<file path="src/rtl/spi_segment_ctrl.sv">
`default_nettype none
// ============================================================================
// Module   : spi_segment_ctrl
// Purpose  : SPI-slave (mode 0) configured controller for one 7-segment
//            display. A host reads/writes four small registers with 16-bit
//            frames. The display shows a hex-decoded digit or raw
//            segments, an optional decimal point, and can blink from a
//            free-running tick prescaler.
// Ports    : clk, rst_n          - system clock, async active-low reset
//            spi_sck/cs_n/mosi   - SPI inputs, asynchronous to clk
//            spi_miso            - SPI read data, MSB first
//            seg_out[6:0]        - segments {g,f,e,d,c,b,a}, registered
//            dp_out              - decimal point, registered
//            frame_ok/frame_err  - one-cycle frame commit/abort pulses
// Revision : 1.0 - initial release
// ============================================================================
module spi_segment_ctrl #(
  parameter logic [23:0] TICK_COUNT  = 24'd10_000_000,
  parameter int          SYNC_STAGES = 2
) (
  input  logic       clk,
  input  logic       rst_n,
  input  logic       spi_sck,
  input  logic       spi_cs_n,
  input  logic       spi_mosi,
  output logic       spi_miso,
  output logic [6:0] seg_out,
  output logic       dp_out,
  output logic       frame_ok,
  output logic       frame_err
);

  localparam logic [4:0] c_frame_bits = 5'd16;
  localparam logic [4:0] c_byte_bits  = 5'd8;

  // --------------------------------------------------------------------------
  // State
  // --------------------------------------------------------------------------
  logic [SYNC_STAGES-1:0] sck_sync_q, sck_sync_d;
  logic [SYNC_STAGES-1:0] cs_sync_q, cs_sync_d;
  logic [SYNC_STAGES-1:0] mosi_sync_q, mosi_sync_d;
  logic        sck_prev_q, sck_prev_d;
  logic        cs_prev_q, cs_prev_d;

  logic        active_q, active_d;      // frame opened by a seen cs_n fall
  logic [15:0] shift_q, shift_d;
  logic [4:0]  bit_cnt_q, bit_cnt_d;
  logic        ovf_q, ovf_d;            // more than 16 clocks in this frame
  logic        rd_q, rd_d;              // read data phase is driving miso
  logic [7:0]  miso_sh_q, miso_sh_d;
  logic        frame_ok_q, frame_ok_d;
  logic        frame_err_q, frame_err_d;

  logic [3:0]  digit_q, digit_d;
  logic [6:0]  raw_q, raw_d;
  logic [2:0]  mode_q, mode_d;
  logic [7:0]  div_q, div_d;

  logic [23:0] presc_q, presc_d;
  logic [7:0]  tick_cnt_q, tick_cnt_d;
  logic        phase_q, phase_d;

  logic [6:0]  seg_q, seg_d;
  logic        dp_q, dp_d;

  // --------------------------------------------------------------------------
  // Combinational wires
  // --------------------------------------------------------------------------
  logic       w_sck_s, w_cs_s, w_mosi_s;
  logic       w_sck_rise, w_sck_fall, w_cs_rise, w_cs_fall;
  logic       w_wr_en;
  logic       w_cfg_wr;
  logic [7:0] w_rd_data;
  logic       w_tick;
  logic       w_blink_on;
  logic [6:0] w_hex;
  logic [6:0] w_pattern;
  logic       w_unused_ok;

  // --------------------------------------------------------------------------
  // Input synchronizers and edge detection
  // --------------------------------------------------------------------------
  always_comb begin
    sck_sync_d  = {sck_sync_q[SYNC_STAGES-2:0], spi_sck};
    cs_sync_d   = {cs_sync_q[SYNC_STAGES-2:0], spi_cs_n};
    mosi_sync_d = {mosi_sync_q[SYNC_STAGES-2:0], spi_mosi};
    w_sck_s     = sck_sync_q[SYNC_STAGES-1];
    w_cs_s      = cs_sync_q[SYNC_STAGES-1];
    w_mosi_s    = mosi_sync_q[SYNC_STAGES-1];
    sck_prev_d  = w_sck_s;
    cs_prev_d   = w_cs_s;
    w_sck_rise  = w_sck_s & ~sck_prev_q;
    w_sck_fall  = ~w_sck_s & sck_prev_q;
    w_cs_rise   = w_cs_s & ~cs_prev_q;
    w_cs_fall   = ~w_cs_s & cs_prev_q;
  end

  // Readback source, addressed by the last two bits of byte0 as they
  // complete: {previous shifted bit, bit arriving now}.
  always_comb begin
    w_rd_data = 8'h00;
    case ({shift_q[0], w_mosi_s})
      2'd0:    w_rd_data = {4'h0, digit_q};
      2'd1:    w_rd_data = {1'b0, raw_q};
      2'd2:    w_rd_data = {5'h00, mode_q};
      default: w_rd_data = div_q;
    endcase
  end

  // --------------------------------------------------------------------------
  // Frame receiver
  // --------------------------------------------------------------------------
  // active_q only sets on an observed cs_n fall, so a cs_n rise after reset
  // (the synchronizer clears to 0) or a frame cut by reset never commits.
  always_comb begin
    active_d    = active_q;
    shift_d     = shift_q;
    bit_cnt_d   = bit_cnt_q;
    ovf_d       = ovf_q;
    rd_d        = rd_q;
    miso_sh_d   = miso_sh_q;
    frame_ok_d  = 1'b0;
    frame_err_d = 1'b0;
    w_wr_en     = 1'b0;

    if (w_cs_fall) begin
      active_d  = 1'b1;
      shift_d   = 16'h0000;
      bit_cnt_d = 5'd0;
      ovf_d     = 1'b0;
      rd_d      = 1'b0;
      miso_sh_d = 8'h00;
    end else if (w_cs_rise) begin
      active_d = 1'b0;
      rd_d     = 1'b0;
      if (active_q) begin
        if ((bit_cnt_q == c_frame_bits) && !ovf_q) begin
          frame_ok_d = 1'b1;
          w_wr_en    = ~shift_q[15];
        end else begin
          frame_err_d = 1'b1;
        end
      end
    end else if (active_q) begin
      if (w_sck_rise) begin
        shift_d = {shift_q[14:0], w_mosi_s};
        if (bit_cnt_q == c_frame_bits) begin
          ovf_d = 1'b1;
        end else begin
          bit_cnt_d = bit_cnt_q + 5'd1;
        end
        // Eighth bit arriving completes byte0; its bit7 is shift_q[6] now.
        if ((bit_cnt_q == c_byte_bits - 5'd1) && shift_q[6]) begin
          rd_d      = 1'b1;
          miso_sh_d = w_rd_data;
        end
      end else if (w_sck_fall && rd_q && (bit_cnt_q > c_byte_bits) &&
                   (bit_cnt_q < c_frame_bits)) begin
        // The fall right after bit 8 keeps the MSB up for the host's
        // first byte1 sample; later falls move to the next bit.
        miso_sh_d = {miso_sh_q[6:0], 1'b0};
      end
    end
  end

  // Byte0 bits 6:2 carry no meaning.
  assign w_unused_ok = &{1'b0, shift_q[14:10]};

  // --------------------------------------------------------------------------
  // Register file
  // --------------------------------------------------------------------------
  always_comb begin
    digit_d  = digit_q;
    raw_d    = raw_q;
    mode_d   = mode_q;
    div_d    = div_q;
    w_cfg_wr = 1'b0;
    if (w_wr_en) begin
      case (shift_q[9:8])
        2'd0: digit_d = shift_q[3:0];
        2'd1: raw_d   = shift_q[6:0];
        2'd2: begin
          mode_d   = shift_q[2:0];
          w_cfg_wr = 1'b1;
        end
        default: begin
          div_d    = shift_q[7:0];
          w_cfg_wr = 1'b1;
        end
      endcase
    end
  end

  // --------------------------------------------------------------------------
  // Tick prescaler and blink sequencer
  // --------------------------------------------------------------------------
  always_comb begin
    w_tick  = (presc_q == TICK_COUNT - 24'd1);
    presc_d = w_tick ? 24'd0 : presc_q + 24'd1;
  end

  // Evaluated against the post-write register values so that a tick landing
  // on the commit cycle sees the new configuration.
  always_comb begin
    w_blink_on = mode_d[1] & (div_d != 8'd0);
    tick_cnt_d = tick_cnt_q;
    phase_d    = phase_q;
    if (w_cfg_wr) begin
      tick_cnt_d = 8'd0;
    end
    if (!w_blink_on) begin
      tick_cnt_d = 8'd0;
      phase_d    = 1'b1;
    end else if (w_tick) begin
      if (tick_cnt_d == div_d - 8'd1) begin
        tick_cnt_d = 8'd0;
        phase_d    = ~phase_q;
      end else begin
        tick_cnt_d = tick_cnt_d + 8'd1;
      end
    end
  end

  // --------------------------------------------------------------------------
  // Display path
  // --------------------------------------------------------------------------
  always_comb begin
    w_hex = 7'h00;
    case (digit_q)
      4'h0: w_hex = 7'h3F;
      4'h1: w_hex = 7'h06;
      4'h2: w_hex = 7'h5B;
      4'h3: w_hex = 7'h4F;
      4'h4: w_hex = 7'h66;
      4'h5: w_hex = 7'h6D;
      4'h6: w_hex = 7'h7D;
      4'h7: w_hex = 7'h07;
      4'h8: w_hex = 7'h7F;
      4'h9: w_hex = 7'h6F;
      4'hA: w_hex = 7'h77;
      4'hB: w_hex = 7'h7C;
      4'hC: w_hex = 7'h39;
      4'hD: w_hex = 7'h5E;
      4'hE: w_hex = 7'h79;
      default: w_hex = 7'h71;
    endcase
    w_pattern = mode_q[0] ? raw_q : w_hex;
    seg_d     = phase_q ? w_pattern : 7'h00;
    dp_d      = phase_q & mode_q[2];
  end

  // --------------------------------------------------------------------------
  // Flops
  // --------------------------------------------------------------------------
  always_ff @(posedge clk or negedge rst_n) begin
    if (!rst_n) begin
      sck_sync_q  <= '0;
      cs_sync_q   <= '0;
      mosi_sync_q <= '0;
      sck_prev_q  <= 1'b0;
      cs_prev_q   <= 1'b0;
      active_q    <= 1'b0;
      shift_q     <= 16'h0000;
      bit_cnt_q   <= 5'd0;
      ovf_q       <= 1'b0;
      rd_q        <= 1'b0;
      miso_sh_q   <= 8'h00;
      frame_ok_q  <= 1'b0;
      frame_err_q <= 1'b0;
      digit_q     <= 4'h0;
      raw_q       <= 7'h00;
      mode_q      <= 3'h0;
      div_q       <= 8'd4;
      presc_q     <= 24'd0;
      tick_cnt_q  <= 8'd0;
      phase_q     <= 1'b1;
      seg_q       <= 7'h00;
      dp_q        <= 1'b0;
    end else begin
      sck_sync_q  <= sck_sync_d;
      cs_sync_q   <= cs_sync_d;
      mosi_sync_q <= mosi_sync_d;
      sck_prev_q  <= sck_prev_d;
      cs_prev_q   <= cs_prev_d;
      active_q    <= active_d;
      shift_q     <= shift_d;
      bit_cnt_q   <= bit_cnt_d;
      ovf_q       <= ovf_d;
      rd_q        <= rd_d;
      miso_sh_q   <= miso_sh_d;
      frame_ok_q  <= frame_ok_d;
      frame_err_q <= frame_err_d;
      digit_q     <= digit_d;
      raw_q       <= raw_d;
      mode_q      <= mode_d;
      div_q       <= div_d;
      presc_q     <= presc_d;
      tick_cnt_q  <= tick_cnt_d;
      phase_q     <= phase_d;
      seg_q       <= seg_d;
      dp_q        <= dp_d;
    end
  end

  assign spi_miso  = rd_q & miso_sh_q[7];
  assign seg_out   = seg_q;
  assign dp_out    = dp_q;
  assign frame_ok  = frame_ok_q;
  assign frame_err = frame_err_q;

endmodule
`default_nettype wire

</file>
<file path="config.mk">
export PLATFORM = ihp-sg13g2
export DESIGN_NAME = spi_segment_ctrl
export DESIGN_NICKNAME = d
export VERILOG_FILES = /design/src/rtl/spi_segment_ctrl.sv
export SDC_FILE = /design/constraint.sdc
export NUM_CORES = 1
export LEC_CHECK = 0
export BUFFER_PORTS_ARGS = -buffer_cell sg13g2_buf_2
export CAP_MARGIN = 20
export CORE_ASPECT_RATIO = 0.8
export CORE_UTILIZATION = 55
export DETAILED_ROUTE_END_ITERATION = 16
export GPL_TIMING_DRIVEN = 0
export PLACE_DENSITY_LB_ADDON = 0.15
export SLEW_MARGIN = 20
export SYNTH_ARGS = -nofsm -noshare
export SYNTH_HDL_FRONTEND = slang
export SYNTH_SLANG_ARGS = --single-unit
</file>
<file path="constraint.sdc">
create_clock -name clk -period 1.63 [get_ports clk]
set_input_delay 0.326 -clock clk [delete_from_list [all_inputs] [get_ports clk]]
set_output_delay 0.326 -clock clk [all_outputs]
set_load 0.01 [all_outputs]
</file>
==> summary.log <==
INFO  clock_network  clkLatencyLatePin=0.30ns
INFO  power          p_leak=407nW
INFO  sta            finalCritPeriodShare=1.15
INFO  routing        drtPass1Iterations=5
INFO  setup_path     critPathRequiredTime=1.82ns
INFO  yosys          synth_comb_area_leader=simple AND/OR/NAND/NOR gates
INFO  die            boundaryPins=16
INFO  routing        post_drt_via_cell_ratio=6.44
INFO  sta            timing_max_transition_violations_final=0
INFO  run_status     outcome=finished with violations
INFO  clock_network  htree_levels=4
INFO  routing        dr_total_vias=4442
INFO  die            placementRows=30
INFO  global_routing grt_pass1_vias=4455
INFO  setup_path     crit_type=flop to flop
INFO  final_layout   post-route-util=0.693
INFO  setup_path     crit_path_end_kind=flop
INFO  routing        final_antenna_net_count=0
INFO  yosys          syn_avg_cell_area=17.6um2
INFO  min_path       worst_hold_path_type=input pin to flop
INFO  global_routing grt_max_degree=17
INFO  yosys          syn_nets=552
INFO  setup_path     crit_start_category=flop
INFO  clock_network  cts_root_buf=buf_8
INFO  final_layout   n_antenna_cell=0
INFO  clock_network  deepest_clock_path_buffer_count=2
INFO  yosys          synth_compound_gate_area_share=0.105
INFO  yosys          syn-cell-area=0.00965mm2
INFO  sta            timing_worst_slew_pin_value=0.394ns
INFO  place          placement.io_buffers=15
INFO  yosys          ys.flop_type=dfrbpq_1
INFO  setup_path     setup.reg_to_reg.worst_slack=-0.24ns
INFO  final_layout   final_nets=690
INFO  setup_path     worstReg2RegStart=shift_q[15]
INFO  routing        route.metal4.wl=954um
INFO  global_routing globalRouteTotalUtil=0.0856
INFO  place          final_gp_congestion=0.460
INFO  setup_path     critical_path.top_delay_family=simple AND/OR/NAND/NOR gates
INFO  routing        drtIter0Drc=351
INFO  yosys          yosys_warnings=1
INFO  setup_path     critPathMostFrequentCell=buf_2
INFO  final_layout   layout-drive-gt1-share=0.133
INFO  routing        route.detailed.wl_per_inst=25.2um
INFO  routing        wire_length_reported_by_the_detailed_router=17.4mm
INFO  place          detailedPlace.worstSlack=-0.544ns
INFO  die            well_tap_count=0
INFO  power          report.power.total=0.00606W
INFO  yosys          post_synth_and_or_nand_nor_area_fraction=0.188
INFO  yosys          synthXorXnorAreaFrac=0.0527
INFO  min_path       worst_hold_startpoint=spi_cs_n
INFO  setup_path     timing.critical_path.cells=nand2b_1 -> buf_2 -> buf_2 -> nor2_2 -> buf_1 -> a221oi_1 -> or3_1 -> and4_1 -> and4_1 -> a221oi_1 -> buf_2 -> and2_1
INFO  setup_path     path_max_fanout=8
INFO  setup_path     crit_slowest_cell=dfrbpq_1
INFO  sta            fanout_violations=1
INFO  yosys          yosysSeqAreaShare=0.533
INFO  setup_path     startpoint=shift_q[15]
INFO  run_status     violations=max-fanout violations, negative setup slack
INFO  clock_network  clock_sink_count=105
INFO  setup_path     critical-path-max-stage-delay=0.25ns
INFO  sta            fmax=0.534GHz
INFO  sta            min_period=1.87ns
INFO  final_layout   post-route-cell-area=0.0116mm2
INFO  setup_path     timing.critical_path.arrival=2.06ns
INFO  sta            setup_repair_after_global_routing_missed_its_margin=true
INFO  sta            post-route-worst-setup-slack=-0.243ns
INFO  sta            finalSetupViolCount=10
INFO  global_routing grt_overflow=0
INFO  power          power.density=523mW/mm2
INFO  clock_network  numCtsBuffers=17
INFO  global_routing grt_antenna_before_repair=0
INFO  sta            holdWs=0.113ns
INFO  routing        metal3_length=7.35mm
INFO  die            die_area=0.0281mm2
INFO  final_layout   most_frequent_standard_cell_in_the_layout_excluding_fill_and_tap_cells=buf_1
INFO  setup_path     critical_path.n_buffers_inverters=4
INFO  yosys          netlist_instances=547
INFO  sta            final_hold_viol_count=0
INFO  final_layout   synthesis_to_finish_area_growth=19.9%
INFO  final_layout   layout.cells.most_common_list=buf_1 (114), dfrbpq_1 (95), nor2_1 (43), inv_1 (42), o21ai_1 (38)
INFO  place          dpl_cell_area=0.0101mm2
INFO  sta            worst_slew_margin_rel=0.843
INFO  die            fp.dieH=153um
INFO  die            core_region_area=0.0167mm2
INFO  routing        number_of_remaining_drc_errors=0
INFO  clock_network  tritoncts_clock_tree=done
INFO  clock_network  path_clk_slew=0.03ns
INFO  clock_network  cts_hold_buf=0
INFO  die            start_util=0.577
INFO  place          dp.final_hpwl=11.4mm
INFO  yosys          number_of_register_bits_inferred_by_synthesis=105
INFO  yosys          yosys.cell_types.count=35
INFO  global_routing grt_first_pass_wirelength=28.1mm
INFO  routing        route.layer.metal2.wl=9.08mm
INFO  die            die_x=183um
INFO  yosys          muxShareOfSynthArea=0.0647
INFO  run            drv_cap=0
INFO  power          worst_ir_drop_vdd=10.2mV
INFO  sta            skew=0.00494ns
flip-flops by register name (all words and copies together) (netlist names):
signal,flops
rd_q,1
bit_cnt_q,5
presc_q,24
shift_q,16
ovf_q,1
seg_out,7
active_q,1
mosi_sync_q,2
tick_cnt_q,8
cs_prev_q,1
sck_prev_q,1
raw_q,7
frame_ok,1
dp_out,1
frame_err,1
sck_sync_q,2
digit_q,4
cs_sync_q,2
mode_q,3
phase_q,1
miso_sh_q,8
div_q,8
kinds of logic (layout without fill, tap and decap cells):
kind of cell	count (synthesis)	after routing
AOI/OAI and AO/OA	101	101
DFF	105	105
and+or+nand+nor	198	198
xor gates and xnor gates	35	35
buffers and inverters	78	221
muxes	30	30
per-stage QoR:
stage / setup TNS [ns] / std cells
after global placement: -25.74 / 562
final: -2.23 / 690
after detailed placement: -7.65 / 596
after global routing: -3.71 / 690
after floorplan: -0.732 / 547
after CTS: -1.90 / 667
worst paths after layout:
kind | to | cells after the start
min reg2reg | cs_sync_q[1] | 0
max in group asynchronous | raw_q[3] | 4
min in group asynchronous | tick_cnt_q[5] | 2
max reg2reg | tick_cnt_q[2] | 12
max | tick_cnt_q[2] | 12
min | cs_sync_q[0] | 1
cells in the mapped netlist (12+ instances only):
| library cell | number | share of area |
|---|---|---|
| a21oi_1 | 31 | 0.029 |
| mux2_1 | 26 | 0.049 |
| and2_1 | 15 | 0.014 |
| buf_1 | 32 | 0.024 |
| nor2_1 | 44 | 0.033 |
| nand3_1 | 25 | 0.024 |
| nand2_1 | 34 | 0.026 |
| a22oi_1 | 21 | 0.024 |
| dfrbpq_1 | 105 | 0.53 |
| xnor2_1 | 23 | 0.035 |
| inv_1 | 35 | 0.020 |
| o21ai_1 | 38 | 0.036 |
| nor2b_1 | 12 | 0.011 |
| xor2_1 | 12 | 0.018 |
layer usage:
| layer | up-vias | share of wire | track usage |
|---|---|---|---|
| Metal1 | 2254 | - | - |
| Metal2 | 1991 | 0.52 | 0.224 |
| Metal3 | 193 | 0.42 | 0.126 |
| Metal4 | 4 | 0.055 | 0.00399 |
| Metal5 | - | 0.00035 | 0 |
final cells by class:
| type | count | area, um2 |
|---|---|---|
| clock buffer | 17 | 749 |
| fill | 722 | 5140 |
| timing repair buffer | 121 | 1030 |
| multi-input combinational | 364 | 4020 |
| sequential | 105 | 5160 |
| inverter | 36 | 209 |
| buffer | 40 | 359 |
| clock inverter | 7 | 38.1 |
where the power goes:
part	switching (W)	internal (W)
Clock	0.000743	0.00148
Sequential	0.0000225	0.00355
Combinational	0.000150	0.000104
repair_timing:
item	CTS	global route
resized for setup	30	26
setup endpoints to repair	37	30
pin swaps	13	12
setup buffers	50	28
Note: power is estimated with default switching activity, not from simulation.
